The PDK used here is IHP SG13G2 with a modified .lib file: the timing, capacitance and power values were changed, while the .lef, .gds and wire RC files are unchanged. All results below are for the modified .lib, and differ from what the original PDK gives.

<file path="config.mk">
export PLATFORM = ihp-sg13g2
export DESIGN_NAME = serial_sub_ctrl
export DESIGN_NICKNAME = d
export VERILOG_FILES = /design/src/rtl/serial_sub_ctrl.sv
export SDC_FILE = /design/constraint.sdc
export NUM_CORES = 1
export LEC_CHECK = 0
export ABC_CLOCK_PERIOD_IN_PS = 1950
export BUFFER_PORTS_ARGS = -buffer_cell sg13g2_buf_2
export CAP_MARGIN = 20
export CORE_ASPECT_RATIO = 0.8
export CORE_MARGIN = 20
export CORE_UTILIZATION = 58
export CTS_CLUSTER_SIZE = 5
export DETAILED_ROUTE_END_ITERATION = 10
export LIB_FILES = /design/modified/sg13g2_stdcell_typ_1p20V_25C.lib
export PLACE_DENSITY = 0.91
export SYNTH_ARGS = -nofsm -noshare
export SYNTH_HDL_FRONTEND = slang
export SYNTH_HIERARCHICAL = 1
export SYNTH_SLANG_ARGS = --single-unit
</file>
<file path="constraint.sdc">
create_clock -name clk -period 1.95 [get_ports clk]
set_input_delay 0.39 -clock clk [delete_from_list [all_inputs] [get_ports clk]]
set_output_delay 0.39 -clock clk [all_outputs]
set_load 0.02 [all_outputs]
</file>
<file path="src/rtl/serial_sub_ctrl.sv">
// rtl/serial_sub_ctrl.sv - bit-serial unsigned subtractor sequencer
//
// Purpose:
//   Latches two WIDTH-bit operands on an accepted start and subtracts them
//   LSB-first, one bit per clock, through two chained half-subtractor cells.
//   The difference and final borrow are presented at completion and held
//   until the next completion.
//
// Ports:
//   clk       in   rising-edge clock
//   rst_n     in   asynchronous active-low reset
//   start_in  in   request, sampled only in IDLE
//   a_in      in   [WIDTH] minuend, sampled with an accepted start
//   b_in      in   [WIDTH] subtrahend, sampled with an accepted start
//   busy_out  out  high while bits are being processed
//   done_out  out  one-cycle completion pulse
//   d_out     out  [WIDTH] (a - b) mod 2^WIDTH
//   b_out     out  final borrow, 1 iff a < b

module serial_sub_half (
  input  logic a_in,
  input  logic b_in,
  output logic d_out,
  output logic b_out
);
  assign d_out = a_in ^ b_in;
  assign b_out = ~a_in & b_in;
endmodule

module serial_sub_ctrl #(
  parameter int WIDTH = 8,
  parameter int CNT_W = $clog2(WIDTH)
) (
  input  logic             clk,
  input  logic             rst_n,
  input  logic             start_in,
  input  logic [WIDTH-1:0] a_in,
  input  logic [WIDTH-1:0] b_in,
  output logic             busy_out,
  output logic             done_out,
  output logic [WIDTH-1:0] d_out,
  output logic             b_out
);

  typedef enum logic [1:0] {
    ST_IDLE  = 2'd0,
    ST_SHIFT = 2'd1,
    ST_DONE  = 2'd2
  } state_t;

  state_t             state_q, state_d;
  logic [WIDTH-1:0]   sa_q, sa_d;
  logic [WIDTH-1:0]   sb_q, sb_d;
  logic [WIDTH-1:0]   res_q, res_d;
  logic               br_q, br_d;
  logic [CNT_W-1:0]   cnt_q, cnt_d;
  logic               busy_q, busy_d;
  logic               done_q, done_d;
  logic [WIDTH-1:0]   dout_q, dout_d;
  logic               bout_q, bout_d;

  // Full-subtract bit built from two half-subtractor stages.
  logic hs1_d, hs1_b, dbit, hs2_b, br_next;

  serial_sub_half u_hs1 (
    .a_in  (sa_q[0]),
    .b_in  (sb_q[0]),
    .d_out (hs1_d),
    .b_out (hs1_b)
  );

  serial_sub_half u_hs2 (
    .a_in  (hs1_d),
    .b_in  (br_q),
    .d_out (dbit),
    .b_out (hs2_b)
  );

  assign br_next = hs1_b | hs2_b;

  always_comb begin
    state_d = state_q;
    sa_d    = sa_q;
    sb_d    = sb_q;
    res_d   = res_q;
    br_d    = br_q;
    cnt_d   = cnt_q;
    busy_d  = busy_q;
    done_d  = 1'b0;
    dout_d  = dout_q;
    bout_d  = bout_q;

    case (state_q)
      ST_IDLE: begin
        if (start_in) begin
          state_d = ST_SHIFT;
          sa_d    = a_in;
          sb_d    = b_in;
          br_d    = 1'b0;
          cnt_d   = '0;
          busy_d  = 1'b1;
        end
      end
      ST_SHIFT: begin
        // Result fills from the MSB side so the LSB-first bits land in place
        // after WIDTH shifts.
        sa_d  = sa_q >> 1;
        sb_d  = sb_q >> 1;
        res_d = {dbit, res_q[WIDTH-1:1]};
        br_d  = br_next;
        cnt_d = cnt_q + CNT_W'(1);
        if (cnt_q == CNT_W'(WIDTH - 1)) begin
          state_d = ST_DONE;
          dout_d  = {dbit, res_q[WIDTH-1:1]};
          bout_d  = br_next;
          busy_d  = 1'b0;
          done_d  = 1'b1;
        end
      end
      ST_DONE: begin
        state_d = ST_IDLE;
      end
      default: begin
        state_d = ST_IDLE;
        busy_d  = 1'b0;
      end
    endcase
  end

  always_ff @(posedge clk or negedge rst_n) begin
    if (!rst_n) begin
      state_q <= ST_IDLE;
      sa_q    <= '0;
      sb_q    <= '0;
      res_q   <= '0;
      br_q    <= 1'b0;
      cnt_q   <= '0;
      busy_q  <= 1'b0;
      done_q  <= 1'b0;
      dout_q  <= '0;
      bout_q  <= 1'b0;
    end else begin
      state_q <= state_d;
      sa_q    <= sa_d;
      sb_q    <= sb_d;
      res_q   <= res_d;
      br_q    <= br_d;
      cnt_q   <= cnt_d;
      busy_q  <= busy_d;
      done_q  <= done_d;
      dout_q  <= dout_d;
      bout_q  <= bout_d;
    end
  end

  assign busy_out = busy_q;
  assign done_out = done_q;
  assign d_out    = dout_q;
  assign b_out    = bout_q;

endmodule

</file>
<file path="ihp-sg13g2_excerpts/config.mk">
# From ihp-sg13g2/config.mk (excerpt)
# The design's config.mk overrides what is set with ?=.
export DONT_USE_CELLS += \
sg13g2_lgcp_1 \
sg13g2_sighold \
sg13g2_slgcp_1 \
sg13g2_dfrbp_2
export IO_PLACER_V ?= Metal2
export IO_PLACER_H ?= Metal3
export MIN_ROUTING_LAYER    ?= Metal2
export MAX_ROUTING_LAYER    ?= Metal5
</file>
<file path="ihp-sg13g2_excerpts/tech.lef">
# From ihp-sg13g2/lef/sg13g2_tech.lef (excerpt)
LAYER Metal2
  TYPE ROUTING ;
  DIRECTION VERTICAL ;
  PITCH 0.48 ;
  WIDTH 0.20 ;
END Metal2
LAYER Metal3
  TYPE ROUTING ;
  DIRECTION HORIZONTAL ;
  PITCH 0.42 ;
  WIDTH 0.20 ;
END Metal3
LAYER Metal4
  TYPE ROUTING ;
  DIRECTION VERTICAL ;
  PITCH 0.48 ;
  WIDTH 0.20 ;
END Metal4
LAYER Metal5
  TYPE ROUTING ;
  DIRECTION HORIZONTAL ;
  PITCH 0.42 ;
  WIDTH 0.20 ;
END Metal5
# From ihp-sg13g2/lef/sg13g2_stdcell.lef (excerpt)
SITE CoreSite
  CLASS CORE ;
  SIZE 0.48 BY 3.78 ;
END CoreSite
</file>
<file path="ihp-sg13g2_excerpts/setRC.tcl">
# From ihp-sg13g2/setRC.tcl (excerpt)
# Resistance in kohm and capacitance in pF, per um of wire. Final timing uses extracted values instead.
set_layer_rc -layer Metal2 -resistance 2.53519E-03 -capacitance 1.69121E-04
set_layer_rc -layer Metal3 -resistance 1.54329E-03 -capacitance 1.82832E-04
set_layer_rc -layer Metal4 -resistance 6.31424E-04 -capacitance 1.66454E-04
set_layer_rc -layer Metal5 -resistance 6.84051E-04 -capacitance 8.57431E-05
set_wire_rc -signal -resistance 2.07259E-03 -capacitance 1.73072E-04
set_wire_rc -clock -resistance 2.48603E-03 -capacitance 1.44812E-04
</file>
<file path="ihp-sg13g2_excerpts/modified/cells.lib">
/* modified .lib: these are not the original PDK's values */
/* An excerpt, not the whole library; the values are the modified ones that the flow read. Cells:
   for some kinds of gate, the type with the most total area after synthesis of the first run. It
   also covers part of the worst setup path after layout of the first run. Some of that path's arcs
   have their delay table, with only the index points near the path's slews and loads. Of an arc's
   conditions, only those that set its delay on the path are kept. Further tables are examples, with
   their first few index points only. Other cells, attributes and tables are omitted. */
/* /design/modified/sg13g2_stdcell_typ_1p20V_25C.lib (modified) */
library (sg13g2_stdcell_typ_1p20V_25C) {
  delay_model : table_lookup;
  capacitive_load_unit (1,pf);
  leakage_power_unit : "1pW";
  time_unit : "1ns";
  voltage_unit : "1V";
  input_threshold_pct_fall : 50;
  input_threshold_pct_rise : 50;
  nom_voltage : 1.2;
  output_threshold_pct_fall : 50;
  output_threshold_pct_rise : 50;
  slew_lower_threshold_pct_fall : 20;
  slew_lower_threshold_pct_rise : 20;
  slew_upper_threshold_pct_fall : 80;
  slew_upper_threshold_pct_rise : 80;
  power_lut_template (POWER_7x7ds1) {
    variable_1 : input_transition_time;
    variable_2 : total_output_net_capacitance;
  }
  lu_table_template (TIMING_DELAY_7x7ds1) {
    variable_1 : input_net_transition;
    variable_2 : total_output_net_capacitance;
  }
  power_lut_template (passive_POWER_7x1ds1) {
    variable_1 : input_transition_time;
  }
  cell (sg13g2_a21oi_1) {
    area : 9.072;
    cell_leakage_power : 129.359;
    pin (Y) {
      direction : "output";
      function : "!((A1*A2)+B1)";
      timing () {
        related_pin : "A1";
        timing_sense : negative_unate;
        timing_type : combinational;
        cell_rise (TIMING_DELAY_7x7ds1) {
          index_1 ("0.0186, 0.0966, 0.174");
          index_2 ("0.001, 0.0234");
          values ( \
            "0.0422192, 0.160833", \
            "0.065383, 0.190046", \
            "0.0780629, 0.214607" \
          );
        }
      }
    }
    pin (A1) {
      direction : "input";
      capacitance : 0.00295364;
    }
    pin (A2) {
      direction : "input";
      capacitance : 0.0029885;
    }
    pin (B1) {
      direction : "input";
      capacitance : 0.00282072;
    }
  }
  cell (sg13g2_buf_1) {
    area : 7.2576;
    pin (X) {
      direction : "output";
      function : "A";
      timing () {
        related_pin : "A";
        timing_sense : positive_unate;
        timing_type : combinational;
        cell_fall (TIMING_DELAY_7x7ds1) {
          index_1 ("0.0186, 0.0966, 0.174");
          index_2 ("0.0648, 0.108");
          values ( \
            "0.186156, 0.275416", \
            "0.218108, 0.307379", \
            "0.238187, 0.327421" \
          );
        }
      }
    }
    pin (A) {
      direction : "input";
      capacitance : 0.0028066;
    }
  }
  cell (sg13g2_buf_2) {
    area : 9.072;
    pin (X) {
      direction : "output";
      function : "A";
      timing () {
        related_pin : "A";
        timing_sense : positive_unate;
        timing_type : combinational;
        cell_fall (TIMING_DELAY_7x7ds1) {
          index_1 ("0.174, 0.3294");
          index_2 ("0.001, 0.0468, 0.078");
          values ( \
            "0.112699, 0.172894, 0.205793", \
            "0.143996, 0.208615, 0.241461" \
          );
        }
      }
    }
    pin (A) {
      direction : "input";
      capacitance : 0.00324788;
    }
  }
  cell (sg13g2_buf_8) {
    area : 23.5872;
    cell_leakage_power : 1274.55;
    pin (X) {
      direction : "output";
      function : "A";
      internal_power () {
        related_pin : "A";
        rise_power (POWER_7x7ds1) {
          index_1 ("0.0186, 0.0966");
          index_2 ("0.001, 0.1872, 0.312");
          values ( \
            "0.0446563, 0.0497635, 0.0500219", \
            "0.0437766, 0.0473106, 0.0485326" \
          );
        }
      }
    }
    pin (A) {
      direction : "input";
      capacitance : 0.0106216;
    }
  }
  cell (sg13g2_dfrbpq_1) {
    area : 48.9888;
    cell_leakage_power : 760.669;
    pin (Q) {
      direction : "output";
      function : "IQ";
      timing () {
        related_pin : "CLK";
        timing_sense : non_unate;
        timing_type : rising_edge;
        cell_rise (TIMING_DELAY_7x7ds1) {
          index_1 ("0.0186, 0.0966, 0.174");
          index_2 ("0.0234, 0.039");
          values ( \
            "0.217125, 0.259575", \
            "0.254508, 0.297071", \
            "0.279545, 0.322098" \
          );
        }
      }
    }
    pin (CLK) {
      direction : "input";
      capacitance : 0.00304665;
      internal_power () {
        rise_power (passive_POWER_7x1ds1) {
          index_1 ("0.0186, 0.0966");
          values ( \
            "0.012041, 0.0116199" \
          );
        }
      }
    }
    pin (D) {
      direction : "input";
      capacitance : 0.00156158;
    }
    pin (RESET_B) {
      direction : "input";
      capacitance : 0.00559533;
    }
    ff (IQ,IQN) {
      clear : "RESET_B'";
      clocked_on : "CLK";
      next_state : "D";
    }
  }
  cell (sg13g2_inv_1) {
    area : 5.4432;
    cell_leakage_power : 79.384;
    pin (Y) {
      direction : "output";
      function : "!(A)";
      timing () {
        related_pin : "A";
        timing_sense : negative_unate;
        timing_type : combinational;
        cell_rise (TIMING_DELAY_7x7ds1) {
          index_1 ("0.0186, 0.0966, 0.174");
          index_2 ("0.001, 0.0234, 0.039");
          values ( \
            "0.0185082, 0.0764072, 0.115323", \
            "0.0358501, 0.114641, 0.155108", \
            "0.0445134, 0.144927, 0.190113" \
          );
        }
      }
    }
    pin (A) {
      direction : "input";
      capacitance : 0.00286745;
    }
  }
  cell (sg13g2_mux2_1) {
    area : 18.144;
    cell_leakage_power : 455.727;
    pin (X) {
      direction : "output";
      function : "(!S*A0)+(S*A1)";
      timing () {
        related_pin : "A0";
        timing_sense : positive_unate;
        timing_type : combinational;
        cell_fall (TIMING_DELAY_7x7ds1) {
          index_1 ("0.0186, 0.0966");
          index_2 ("0.001, 0.0234");
          values ( \
            "0.0583112, 0.10297", \
            "0.0772698, 0.122582" \
          );
        }
      }
      timing () {
        related_pin : "S";
        timing_sense : positive_unate;
        timing_type : combinational;
        when : "(!A0 * A1)";
        cell_fall (TIMING_DELAY_7x7ds1) {
          index_1 ("0.174, 0.3294");
          index_2 ("0.001, 0.0234");
          values ( \
            "0.0964128, 0.13688", \
            "0.116653, 0.159148" \
          );
        }
      }
      internal_power () {
        related_pin : "S";
        rise_power (POWER_7x7ds1) {
          index_1 ("0.0186, 0.0966");
          index_2 ("0.001, 0.0234, 0.039");
          values ( \
            "0.0163382, 0.0170233, 0.0170728", \
            "0.0161738, 0.0168241, 0.0169292" \
          );
        }
      }
    }
    pin (A0) {
      direction : "input";
      capacitance : 0.00369813;
    }
    pin (A1) {
      direction : "input";
      capacitance : 0.00383653;
    }
    pin (S) {
      direction : "input";
      capacitance : 0.00671691;
    }
  }
  cell (sg13g2_nand2b_1) {
    area : 9.072;
    cell_leakage_power : 248.233;
    pin (Y) {
      direction : "output";
      function : "!(!A_N*B)";
      timing () {
        related_pin : "B";
        timing_sense : negative_unate;
        timing_type : combinational;
        cell_fall (TIMING_DELAY_7x7ds1) {
          index_1 ("0.0966, 0.174");
          index_2 ("0.039, 0.0648");
          values ( \
            "0.174635, 0.254156", \
            "0.200209, 0.280845" \
          );
        }
      }
    }
    pin (A_N) {
      direction : "input";
      capacitance : 0.00262335;
    }
    pin (B) {
      direction : "input";
      capacitance : 0.00353968;
    }
  }
  cell (sg13g2_nor2_1) {
    area : 7.2576;
    cell_leakage_power : 154.238;
    pin (Y) {
      direction : "output";
      function : "!(A+B)";
      timing () {
        related_pin : "A";
        timing_sense : negative_unate;
        timing_type : combinational;
        cell_rise (TIMING_DELAY_7x7ds1) {
          index_1 ("0.0186, 0.0966, 0.174");
          index_2 ("0.001, 0.0234");
          values ( \
            "0.0230713, 0.0951044", \
            "0.0360858, 0.112222", \
            "0.0431574, 0.127158" \
          );
        }
      }
    }
    pin (A) {
      direction : "input";
      capacitance : 0.00316231;
    }
    pin (B) {
      direction : "input";
      capacitance : 0.00303582;
    }
  }
  cell (sg13g2_o21ai_1) {
    area : 9.072;
    cell_leakage_power : 233.018;
    pin (Y) {
      direction : "output";
      function : "!((A1+A2)*B1)";
      timing () {
        related_pin : "A1";
        timing_sense : negative_unate;
        timing_type : combinational;
        cell_rise (TIMING_DELAY_7x7ds1) {
          index_1 ("0.0186, 0.0966");
          index_2 ("0.001, 0.0234");
          values ( \
            "0.0501311, 0.16772", \
            "0.0715112, 0.192024" \
          );
        }
      }
    }
    pin (A1) {
      direction : "input";
      capacitance : 0.00428187;
    }
    pin (A2) {
      direction : "input";
      capacitance : 0.00424256;
    }
    pin (B1) {
      direction : "input";
      capacitance : 0.00407623;
    }
  }
  cell (sg13g2_xor2_1) {
    area : 14.5152;
    cell_leakage_power : 260.592;
    pin (X) {
      direction : "output";
      function : "(A^B)";
      timing () {
        related_pin : "A";
        timing_sense : non_unate;
        timing_type : combinational;
        cell_rise (TIMING_DELAY_7x7ds1) {
          index_1 ("0.0186, 0.0966, 0.174");
          index_2 ("0.001, 0.0234");
          values ( \
            "0.0534408, 0.173507", \
            "0.079479, 0.203628", \
            "0.0954135, 0.228983" \
          );
        }
      }
    }
    pin (A) {
      direction : "input";
      capacitance : 0.00620489;
    }
    pin (B) {
      direction : "input";
      capacitance : 0.00554646;
    }
  }
}
</file>
(results with the modified .lib)
# After elaboration in Yosys (flattened, before gate mapping)
# Cells that the tools add are included.
[word_totals] elab_cells=46 reg_bits=41 output_inout_bits=11 input_bits=19
[op_classes] n_reduce_logical=6 muxes=16 eq_ne=5 add_sub_neg=1 n_bitwise=8
[op_table] operator="8-bit case mux with 2 select lines" count=2
[op_table] operator="8-bit 2-to-1 mux" count=2
[op_table] operator="3-bit case mux with 2 select lines" count=1
[op_table] operator="2-bit AND reduction" count=3
[op_table] operator="1-bit 2-to-1 mux" count=5
[op_table] operator="2-bit 2-to-1 mux" count=2
[op_table] operator="2-bit != test, second input constant" count=2
[op_table] operator="2-bit case mux with 2 select lines" count=1
[op_table] operator="3-bit by 1-bit adder with 3-bit output, second input constant" count=1
[op_table] operator="3-bit equality test, second input constant" count=1
[op_table] operator="3-bit 2-to-1 mux" count=1
[op_table] operator="1-bit inverter" count=3
[op_table] operator="1-bit case mux with 3 select lines" count=1
[op_table] operator="3-bit AND reduction" count=1
[op_table] operator="1-bit bitwise AND" count=2
[op_table] operator="2-bit by 1-bit equality test with 1-bit output, second input constant" count=1
[op_table] operator="2-bit equality test, second input constant" count=1
[op_table] operator="2-bit zero test" count=1
[op_table] operator="1-bit case mux with 2 select lines" count=1
[op_table] operator="2-bit nonzero test" count=1
[op_table] operator="1-bit XOR" count=2
[op_table] operator="1-bit bitwise OR" count=1

# Depth between registers and ports, before layout
# Gate-level depths: netlist of the first run.
[depth] ltp_word=5 depth_mapped=5 depth_no_buf=4

# Modules after synthesis
# Netlist of the first run, hierarchy kept.
[by_module_without_submodules] module="serial_sub_ctrl" cells_each=122 instances=1 seq_area_each_um2=1959.6 area_each_um2=3151.5
[by_module_without_submodules] module="serial_sub_half" cells_each=2 instances=2 seq_area_each_um2=0.0 area_each_um2=23.6

# Worst setup path after synthesis of the first run
# Ideal clock, no wire load.
[synth_path] path_kind="input port to flip-flop" start="input start_in" end="register sa_q[0]" path_slack_ns=1.050 path_stages=3 setup_ns=0.115 arrival_time_ns=0.785 path_buffers=1 required_time_ns=1.835 cell_sequence="o21ai_1 buf_8 mux2_1"
[synth_between] elab_chain_cells=2
[synth_rtl] item="start: declaration" line_no="36" source="input logic start_in,"
[synth_rtl] item="2-bit != test (no source line)"
[synth_rtl] item="2-bit AND reduction (no source line)"
[synth_rtl] item="end signal: assignment" line_no="133" source="sa_q <= '0;"
[synth_rtl] item="end signal: assignment" line_no="144" source="sa_q <= sa_d;"
[synth_rtl] item="end: declaration" line_no="52" source="logic [WIDTH-1:0] sa_q, sa_d;"
# Every way passes these cells.
# A chain may end at the register's enable or synchronous reset.

# Worst setup path after layout of the first run
[layout_path] start="register state_q[0]" end="register sa_q[0]"
[layout_between] elab_chain_cells=3 word_cells_on_any_way=6 cone_classes="2 x eq/ne; 1 x mux; 3 x reduce/logical"
[layout_rtl] item="start: declaration" line_no="51" source="state_t state_q, state_d;"
[layout_rtl] item="start signal: assignment" line_no="143" source="state_q <= state_d;"
[layout_rtl] item="2-bit by 1-bit equality test with 1-bit output or 2-bit zero test (tied branches)" line_no="93" source="case (state_q)"
[layout_rtl] item="2-bit nonzero test (no source line) or 2-bit != test (tied branches)"
[layout_rtl] item="2-bit AND reduction (no source line)"
# Several ways; a longest one is shown, not always the timed one.

# The excerpt's cells in the synthesized netlist of the first run
[synth_cells_by_type] lib_cell="dfrbpq_1" count=40 total_area_um2=1959.6
[synth_cells_by_type] lib_cell="mux2_1" count=43 total_area_um2=780.2
[synth_cells_by_type] lib_cell="buf_8" count=5 total_area_um2=117.9
[synth_cells_by_type] lib_cell="o21ai_1" count=7 total_area_um2=63.5
[synth_cells_by_type] lib_cell="a21oi_1" count=4 total_area_um2=36.3
[synth_cells_by_type] lib_cell="inv_1" count=6 total_area_um2=32.7
[synth_cells_by_type] lib_cell="xor2_1" count=2 total_area_um2=29.0
[synth_cells_by_type] lib_cell="nand2b_1" count=3 total_area_um2=27.2
[synth_cells_by_type] lib_cell="nor2_1" count=3 total_area_um2=21.8
[synth_cells_by_type] lib_cell="other types (8)" count=13 total_area_um2=130.5
[synth_cells_by_type] lib_cell="all cells" count=126 total_area_um2=3198.7

# Slew, load and delay along the final worst setup path of the first run
# With extracted wires. A load is pins plus wire; the timer also models wire resistance, so a delay can differ from the table's value at that load.
[layout_path_start] path_kind="flip-flop to flip-flop" launch_clock_arrival_ns=0.2106
[layout_path_arcs] lib_cell="dfrbpq_1" pins="CLK to Q" edges="rise to rise" wire_delay_in_ns=0.0000 input_slew_ns=0.0381 load_pF=0.0304 arc_delay_ns=0.2454
[layout_path_arcs] lib_cell="nand2b_1" pins="B to Y" edges="rise to fall" wire_delay_in_ns=0.0003 input_slew_ns=0.1264 load_pF=0.0529 arc_delay_ns=0.2274
[layout_path_arcs] lib_cell="buf_2" pins="A to X" edges="fall to fall" wire_delay_in_ns=0.0003 input_slew_ns=0.2312 load_pF=0.0436 arc_delay_ns=0.1812
[layout_path_arcs] lib_cell="buf_1" pins="A to X" edges="fall to fall" wire_delay_in_ns=0.0005 input_slew_ns=0.0780 load_pF=0.0654 arc_delay_ns=0.2111
[layout_path_arcs] lib_cell="mux2_1" pins="S to X" edges="fall to fall" wire_delay_in_ns=0.0012 input_slew_ns=0.1913 load_pF=0.0086 arc_delay_ns=0.1123
[layout_path_arcs] lib_cell="mux2_1" pins="A0 to X" edges="fall to fall" wire_delay_in_ns=0.0001 input_slew_ns=0.0297 load_pF=0.0027 arc_delay_ns=0.0645
[layout_path_end] arrival_time_ns=1.2549 required_time_ns=2.0558 path_slack_ns=0.8009

(results with the modified .lib)
==> run metrics, run 1 <==
Final setup violation count 0; leakage power 209 nW; crit-path most repeated cell mux2_1; num rows 16; largest net degree at the start of global routing 9; Clock transition at path regs around 0.040 ns; Yosys warning total 5; final period utilization 58.9%; H-tree Lvls 3; Worst path slowest cell dfrbpq_1; Overflow after GRT 0; Post-layout nets ~190; # fillers 211; routed wire length roughly 4700 um; crit-path max FO 8; Skew-Pair Late Insertion Delay 0.21 ns; clk sinks 40; maximum clock frequency 870 MHz; die area ~13000 sq um; Core Area 4990 sq um; Synth Area per Inst 25.4 sq um; CP endpoint kind flop; commonest non-fill, non-tap cell in the layout mux2_1; cts repair resizes 0; dominant cell type by area after synthesis dfrbpq_1; Mapped Area 3200 sq um; Post-CTS Setup Bufs 0; max-fanout violation count 0; status finished clean; first-pass GRT wire length 7370 um; most frequent cells in the layout mux2_1, dfrbpq_1, buf_2; CTS Buffer Depth 2; area grow syn2layout 11.2%; min Tclk post-route 1.15 ns; share of layout cells above drive strength 1 around a quarter; vias in the first global route 1142; WS Path Type flop to flop; post-synthesis instance total 126; Worst Hold Class flop to flop; max cap viols 0; DR WL/cell 27.4 um; Slew Viols, Final 0; GRT Resource Usage Total 5.39%; top cell type's share of synthesized area 61.3%; I/O pin count 30; top post-synthesis cells by area dfrbpq_1, mux2_1, buf_8; register area share after synthesis about three fifths; Tap Count 0; Worst Tran Pin Value 0.261 ns; Die Y 106 um; WP data arrival between 1 and 1.5 ns; CTS Buf Count 9; Synthesized Nets 145; antenna violations before repair 0; Placer Congestion roughly 0.51; hpwl dp 3620 um; Peak supply drop ~5 mV; area taken by multi-input logic gates 1070 sq um; Fin Setup TNS 0 ns; ant diodes 0; Clock Skew 0.00264 ns; post-synthesis register bit count 40; Reg area 1960 sq um; first drt pass iteration count 4; RSZ-0062 raised after global routing no; Vias/cell 6.09; Yosys cell types 17; DRT iter0 DRCs 75; Worst Path Required 2.06 ns; via count 1042; clock root buffer buf_4; pwr dens 1020 nW/um^2; cts hold-fix bufs 0; total power 3.63 mW; Critical Path Max Stage Delay roughly 0.25 ns; endpoints failing hold 0; critical path cell sequence nand2b_1 > buf_2 > buf_1 > mux2_1 > mux2_1; critical path startpoint category flop; Starting Density around 64%; antenna viol nets, final 0; PortBufs 29; CTS tree done; chip width 123 um; Slew headroom 89.6%; DRC violations left 0
[routing by layer]
layer | vias to the layer above | track usage [%] | wire, um
Metal1 | 566 | - | -
Metal5 | - | 0 | 0
Metal2 | 467 | 13.9 | 2660
Metal3 | 9 | 8.44 | 1980
Metal4 | 0 | 0.0750 | 41
[critical path, delay by kind of cell (launching register included)]
family | cells | cell delay [ns]
buffers and inverters | 2 | 0.39
flip-flops | 1 | 0.25
AND/OR/NAND/NOR | 1 | 0.23
multiplexers | 2 | 0.17
[synthesized netlist by cell type]
cell type	instances
mux2_1	43
dfrbpq_1	40
o21ai_1	7
inv_1	6
buf_8	5
a21oi_1	4
a22oi_1	3
nand2b_1	3
nor2_1	3
nand2_1	2
nand3_1	2
nor2b_1	2
xor2_1	2
buf_4	1
nand3b_1	1
nor2_2	1
nor3_1	1
[path summary, 6_finish.rpt]
path                            slack [ns]       start  cells after the start       end
worst max-delay path                  0.80  state_q[0]                      5   sa_q[0]
worst min-delay path                  0.27    d_out[4]                      1  d_out[4]
worst max register to register        0.80  state_q[0]                      5   sa_q[0]
worst min register to register        0.27    d_out[4]                      1  d_out[4]
max in group asynchronous             1.08       rst_n                      3   sa_q[5]
min in group asynchronous             0.40       rst_n                      1  res_q[1]
[cells by family after synthesis]
logic type,Yosys count,synth area share (%)
simple gates,15,4.14
mux,43,24.4
compound gates,14,4.14
flops,40,61.3
xor+xnor,2,0.908
buf+inv,12,5.16
[final cells by class]
type / count / share of cell area, %
clock buffer: 9 / 3.67
inverter: 6 / 0.918
multi-input combinational: 74 / 30.2
sequential: 40 / 55.1
timing repair buffer: 42 / 10.1
[power by group]
part | total [mW] | internal, mW | switching [mW]
sequential | 1.96 | 1.78 | 0.179
combinational | 1.29 | 0.876 | 0.412
clock | 0.386 | 0.205 | 0.181
total | 3.63 | 2.86 | 0.773
[per-stage QoR]
| step | hold WS [ns] | instance area (sq um) | setup slack (ns) | util, % | instances |
|---|---|---|---|---|---|
| 2_1_floorplan | 0.257 | 3200 | 1.05 | - | 126 |
| 3_3_place_gp | 0.255 | 3430 | 0.842 | 68.6 | 162 |
| 3_5_place_dp | 0.261 | 3430 | 0.793 | 68.6 | 162 |
| 4_1_cts | 0.275 | 3560 | 0.801 | 71.2 | 171 |
| 5_1_grt | 0.279 | 3560 | 0.742 | 71.2 | 171 |
| 6_report | 0.273 | 3560 | 0.801 | 71.2 | 171 |
[registers in the layout (all words and copies together), names as in the netlist]
| name | flops |
|---|---|
| d_out | 8 |
| sa_q | 8 |
| sb_q | 8 |
| res_q | 7 |
| cnt_q | 3 |
| state_q | 2 |
| b_out | 1 |
| br_q | 1 |
| busy_out | 1 |
| done_out | 1 |
No activity file was read; power rests on OpenSTA's default activity.
==> inputs of run 2 (changes only) <==
- ABC_AREA: default -> 1
- ABC_CLOCK_PERIOD_IN_PS: 1950 -> 1070
- CORE_UTILIZATION: 58 -> 56
- PLACE_DENSITY: 0.91 -> 0.88
- clock period: 1.95 -> 1.07 ns (I/O delays scaled with it)
(results with the modified .lib)
==> run metrics, run 2 <==
status finished clean (unchanged); pwr dens 1630 nW/um^2 (was 1020 nW/um^2); largest net degree at the start of global routing 9 (unchanged); Peak supply drop 10.4 mV (was 5.11 mV); Yosys warning total 5 (unchanged); Post-synth top flop dfrbpq_1 (unchanged); Worst Path Required 1.17 ns (was 2.06 ns); cts hold-fix bufs 0 (unchanged); first-pass GRT wire length 9060 um (was 7370 um); Vias/cell 5.38 (was 6.09); maximum clock frequency 1210 MHz (was 870 MHz); Slew Viols, Final 0 (unchanged); RSZ-0062 raised after global routing no (unchanged); post-synthesis mux area share 2.63% (was 24.4%); most frequent cells in the layout nor2_1, dfrbpq_1, nor2b_1 (was mux2_1, dfrbpq_1, buf_2); Slew headroom 91.7% (was 89.6%); Clock transition at path regs 0.04 ns (about the same); final period utilization 77.5% (was 58.9%); hpwl dp 4230 um (was 3620 um); CP endpoint kind flop (unchanged); Post-CTS Setup Bufs 0 (unchanged); Mapped Area 3450 sq um (was 3200 sq um); Starting Density 61.5% (was 64.1%); Post-layout nets 284 (was 192); PortBufs 29 (unchanged); WS Path Type flop to flop (unchanged); min Tclk post-route 0.830 ns (was 1.15 ns); max cap viols 0 (unchanged); area grow syn2layout 13.5% (was 11.2%); Die Y 110 um (was 106 um); post-synthesis xor/xnor area fraction 0% (was 0.908%); clk sinks 40 (unchanged); Final setup violation count 0 (unchanged); total power 6.38 mW (was 3.63 mW); commonest non-fill, non-tap cell in the layout nor2_1 (was mux2_1); dominant cell type by area after synthesis dfrbpq_1 (unchanged); post-route insts no fill 263 (was 171); WHS Endpoint sa_q[7] (was d_out[4]); Worst Hold Class input port to flop (was flop to flop); critical path cell sequence inv_4 > nand2_2 > buf_1 > buf_1 > nor3_1 > nor2_1 > inv_1 (was nand2b_1 > buf_2 > buf_1 > mux2_1 > mux2_1); main combinational cell family by area after synthesis simple AND/OR/NAND/NOR gates (was multiplexers); register area share after synthesis 56.8% (was 61.3%); via count 1415 (was 1042); ant diodes 0 (unchanged); Worst Path Buf+Inv 4 (was 2); critical path startpoint category flop (unchanged); first drt pass iteration count 4 (unchanged); max-fanout violation count 0 (unchanged); Synthesized Nets 230 (was 145); share of layout cells above drive strength 1 20.9% (was 23.4%); CTS tree done (unchanged); DRT iter0 DRCs 74 (was 75); clock root buffer buf_4 (unchanged); DRC violations left 0 (unchanged); post-synthesis compound-gate area fraction 1.05% (was 4.14%); post-synthesis instance total 211 (was 126); top post-synthesis cells by area dfrbpq_1, nor2_1, nor2b_1 (was dfrbpq_1, mux2_1, buf_8); placed cells 254 (was 162); Tap Count 0 (unchanged); top cell type's share of synthesized area 56.8% (was 61.3%); Core Area 5610 sq um (was 4990 sq um); Worst Hold Launch a_in[7] (was d_out[4]); Synth Area per Inst 16.4 sq um (was 25.4 sq um); DR WL/cell 20.3 um (was 27.4 um); worst reg-to-reg path cell count 7 (was 5); Placer Congestion 0.488 (was 0.506); top-count cell post-synth nor2_1 (was mux2_1); num rows 17 (was 16); routed wire length 5330 um (was 4680 um); crit-path max FO 8 (unchanged); H-tree Lvls 3 (unchanged); Worst path slowest cell dfrbpq_1 (unchanged); Yosys cell types 20 (was 17); fraction of the mapped netlist area in simple logic gates 34.5% (was 4.14%); WP data arrival 0.93 ns (was 1.25 ns); R2R setup slack 0.24 ns (was 0.80 ns); Overflow after GRT 0 (unchanged); most instantiated cells after synthesis nor2_1, dfrbpq_1, nor2b_1 (was mux2_1, dfrbpq_1, o21ai_1); crit-path most repeated cell buf_1 (was mux2_1); Clock Skew 0.00594 ns (was 0.00264 ns); leakage power 241 nW (was 209 nW); cts repair resizes 0 (unchanged); r2r endpoint b_out (was sa_q[0]); chip width 128 um (was 123 um); post-synthesis register bit count 40 (unchanged); GRT Resource Usage Total 5.71% (was 5.39%); endpoints failing hold 0 (unchanged); Fin Setup TNS 0 ns (unchanged); antenna viol nets, final 0 (unchanged); Skew-Pair Late Insertion Delay 0.21 ns (about the same); Top Family by Delay on Critical Path buffers and inverters (unchanged); fin util 69.8% (was 71.2%); antenna violations before repair 0 (unchanged); worst hold path depth 4 (was 1); I/O pin count 30 (unchanged); die area 14100 sq um (was 13100 sq um); vias in the first global route 1526 (was 1142); Critical Path Max Stage Delay 0.25 ns (about the same); CTS Buf Count 9 (unchanged); CTS Buffer Depth 2 (unchanged); reg2reg start state_q[1] (was state_q[0]); Worst Tran Pin Value 0.209 ns (was 0.261 ns)
run 2: changes by cell type after synthesis, sizes merged, moves of 3 or more:
cell and delta:
a22oi -3, inv +9, mux2 -38, nor2 +65, nor2b +36, nor3 +26
o21ai -5
run 2: worst reg2reg max path: stages (launching register included):
cell      delay [ns]
dfrbpq_1        0.25
inv_4           0.05
nand2_2         0.05
buf_1           0.10
buf_1           0.17
nor3_1          0.05
nor2_1          0.03
inv_1           0.02
run 2: worst max-delay path by stage:
stage / from / endpoint / cells after the start
3_5_place_dp: state_q[1] / b_out / 7
2_1_floorplan: start_in / sa_q[0] / 4
4_1_cts: state_q[1] / b_out / 7
6_report: state_q[1] / b_out / 7
5_1_grt: state_q[1] / b_out / 7
3_3_place_gp: state_q[1] / b_out / 7
run 2: power by group:
| part | switching (mW) | internal (mW) | total [mW] |
|---|---|---|---|
| logic | 1.03 | 1.09 | 2.12 |
| registers | 0.265 | 3.29 | 3.56 |
| clock network | 0.331 | 0.373 | 0.705 |
run 2: cells by family (layout without fill, tap and decap cells):
kind of cell    after synthesis  after routing
buf+inv                      22             74
mux                           5              5
simple gates                140            140
compound gates                4              4
flops                        40             40
run 2: stage by stage:
step | area (sq um) | setup slack, ns | hold slack (ns)
2_1_floorplan | 3450 | 0.399 | 0.235
3_3_place_gp | 3790 | 0.286 | 0.238
3_5_place_dp | 3790 | 0.243 | 0.244
4_1_cts | 3920 | 0.237 | 0.171
5_1_grt | 3920 | 0.163 | 0.164
6_report | 3920 | 0.240 | 0.175
run 2: layout make-up:
type	instances	area, sq um
Sequential cell	40	1960
Inverter	15	94.3
Timing Repair Buffer	50	417
Clock buffer	9	131
Fill cell	264	1690
Multi-Input combinational cell	149	1320
run 2: routing by layer:
metal / GRT usage, % / up-vias / wire [um] / part of all wire [%]
Metal1: - / 799 / - / -
Metal2: 14.8 / 593 / 3060 / 58
Metal3: 8.71 / 23 / 2190 / 41
Metal4: 0 / 0 / 78 / 1.5
Metal5: 0 / - / 0 / 0
==> inputs of run 3 (changes only) <==
- ABC_CLOCK_PERIOD_IN_PS: 1070 -> 800
- clock period: 1.07 -> 0.8 ns (I/O delays scaled with it)
(results with the modified .lib)
==> run metrics, run 3 (synthesis gave the netlist of run 2 again) <==
first drt pass iteration count 4 (unchanged); area grow syn2layout 17.5% (was 13.5%); H-tree Lvls 3 (unchanged); Worst Tran Pin Value 0.193 ns (was 0.209 ns); first-pass GRT wire length 9050 um (was 9060 um); reg2reg start state_q[0] (was state_q[1]); num rows 17 (unchanged); critical path cell sequence inv_1 > nor2_2 > buf_4 > nor2b_1 > nor3_1 > nor2_1 (was inv_4 > nand2_2 > buf_1 > buf_1 > nor3_1 > nor2_1 > inv_1); cts hold-fix bufs 0 (unchanged); DRC violations left 0 (unchanged); Worst Hold Class input port to flop (unchanged); DR WL/cell 20.7 um (was 20.3 um); total power 8.83 mW (was 6.38 mW); fin util 72.3% (was 69.8%); R2R setup slack 0.06 ns (was 0.24 ns); Worst Path Required 0.91 ns (was 1.17 ns); Critical Path Max Stage Delay 0.22 ns (was 0.25 ns); Skew-Pair Late Insertion Delay 0.21 ns (about the same); Tap Count 0 (unchanged); die area 14100 sq um (unchanged); post-route insts no fill 265 (was 263); worst reg-to-reg path cell count 6 (was 7); commonest non-fill, non-tap cell in the layout nor2_1 (unchanged); post-route cell area 4060 sq um (was 3920 sq um); Clock transition at path regs 0.04 ns (about the same); via count 1419 (was 1415); largest net degree at the start of global routing 9 (unchanged); clock root buffer buf_4 (unchanged); setup ws final 0.0620 ns (was 0.240 ns); CTS Buf Count 9 (unchanged); Vias/cell 5.35 (was 5.38); chip width 128 um (unchanged); endpoints failing hold 0 (unchanged); ant diodes 0 (unchanged); vias in the first global route 1531 (was 1526); clk sinks 40 (unchanged); final period utilization 92.3% (was 77.5%); antenna violations before repair 0 (unchanged); Placement Setup Slack 0.0471 ns (was 0.243 ns); Worst path slowest cell dfrbpq_1 (unchanged); placed cells 255 (was 254); WP data arrival 0.85 ns (was 0.93 ns); Peak supply drop 16.2 mV (was 10.4 mV); Levels on crit path 6 (was 7); CTS Buffer Depth 2 (unchanged); max-fanout violation count 0 (unchanged); Placer Congestion 0.488 (about the same); crit path from state_q[0] (was state_q[1]); status finished clean (unchanged); CP endpoint sb_q[1] (was b_out); Top Family by Delay on Critical Path flip-flops (was buffers and inverters); maximum clock frequency 1350 MHz (was 1210 MHz); Final setup violation count 0 (unchanged); antenna viol nets, final 0 (unchanged); max cap viols 0 (unchanged); GRT Resource Usage Total 5.78% (was 5.71%); crit-path max FO 8 (unchanged); share of layout cells above drive strength 1 25.7% (was 20.9%); Overflow after GRT 0 (unchanged); Die Y 110 um (unchanged); PortBufs 29 (unchanged); Starting Density 61.5% (unchanged); Clock Skew 0.00298 ns (was 0.00594 ns); r2r endpoint sb_q[1] (was b_out); routed wire length 5490 um (was 5330 um); Worst Path Buf+Inv 2 (was 4); min Tclk post-route 0.738 ns (was 0.830 ns); Slew Viols, Final 0 (unchanged); Post-layout nets 286 (was 284); CTS tree done (unchanged); WS Path Type flop to flop (unchanged); worst hold path depth 4 (unchanged); critical path startpoint category flop (unchanged); CP endpoint kind flop (unchanged); Core Area 5610 sq um (unchanged); Cell Area, Placed 3910 sq um (was 3790 sq um); pwr dens 2180 nW/um^2 (was 1630 nW/um^2); Slew headroom 92.3% (was 91.7%); hpwl dp 4370 um (was 4230 um); most frequent cells in the layout nor2_1, dfrbpq_1, nor2b_1 (unchanged); DRT iter0 DRCs 44 (was 74); leakage power 230 nW (was 241 nW); I/O pin count 30 (unchanged)
run 3: area by class of cell:
class | count | area (sq um)
Clock buffer | 9 | 131
Fill cell | 263 | 1560
Inverter | 15 | 94.3
Multi-Input combinational cell | 149 | 1320
Sequential cell | 40 | 1960
Timing Repair Buffer | 52 | 553
run 3: stage by stage:
stage / TNS [ns] / hold slack, ns
global route: -0.00909 / 0.111
finish: 0 / 0.118
global placement: 0 / 0.238
floorplan: 0 / 0.235
detailed placement: 0 / 0.242
CTS: 0 / 0.111
run 3: repair_timing:
item / in CTS / in global routing
gates resized for setup: 0 / 2
endpoints found under the setup margin: 0 / 7
setup buffers: 0 / 1
run 3: worst reg2reg max path: cells and delay by family, from the launching register on:
kind          cells  stage delay, ns
flops             1            0.22
buf+inv           2            0.21
simple gates      4            0.21
run 3: worst min-delay path by stage:
stage / start / endpoint / slack [ns]
floorplan: sb_q[6] / sb_q[6] / 0.23
detailed placement: busy_out / busy_out / 0.24
global placement: busy_out / busy_out / 0.24
CTS: a_in[7] / sa_q[7] / 0.11
global route: a_in[7] / sa_q[7] / 0.11
finish: a_in[7] / sa_q[7] / 0.12
run 3: power by group:
group | internal (mW) | switching (mW)
logic | 1.69 | 1.42
registers | 4.40 | 0.370
clock network | 0.499 | 0.447
total | 6.59 | 2.24
run 3: layer usage:
metal	part of all wire, %	wire [um]	track usage [%]	vias to the layer above
Metal3	39	2150	8.53	13
Metal4	0.55	30	0	0
Metal1	-	-	-	801
Metal5	0	0	0	-
Metal2	60	3310	15.3	605
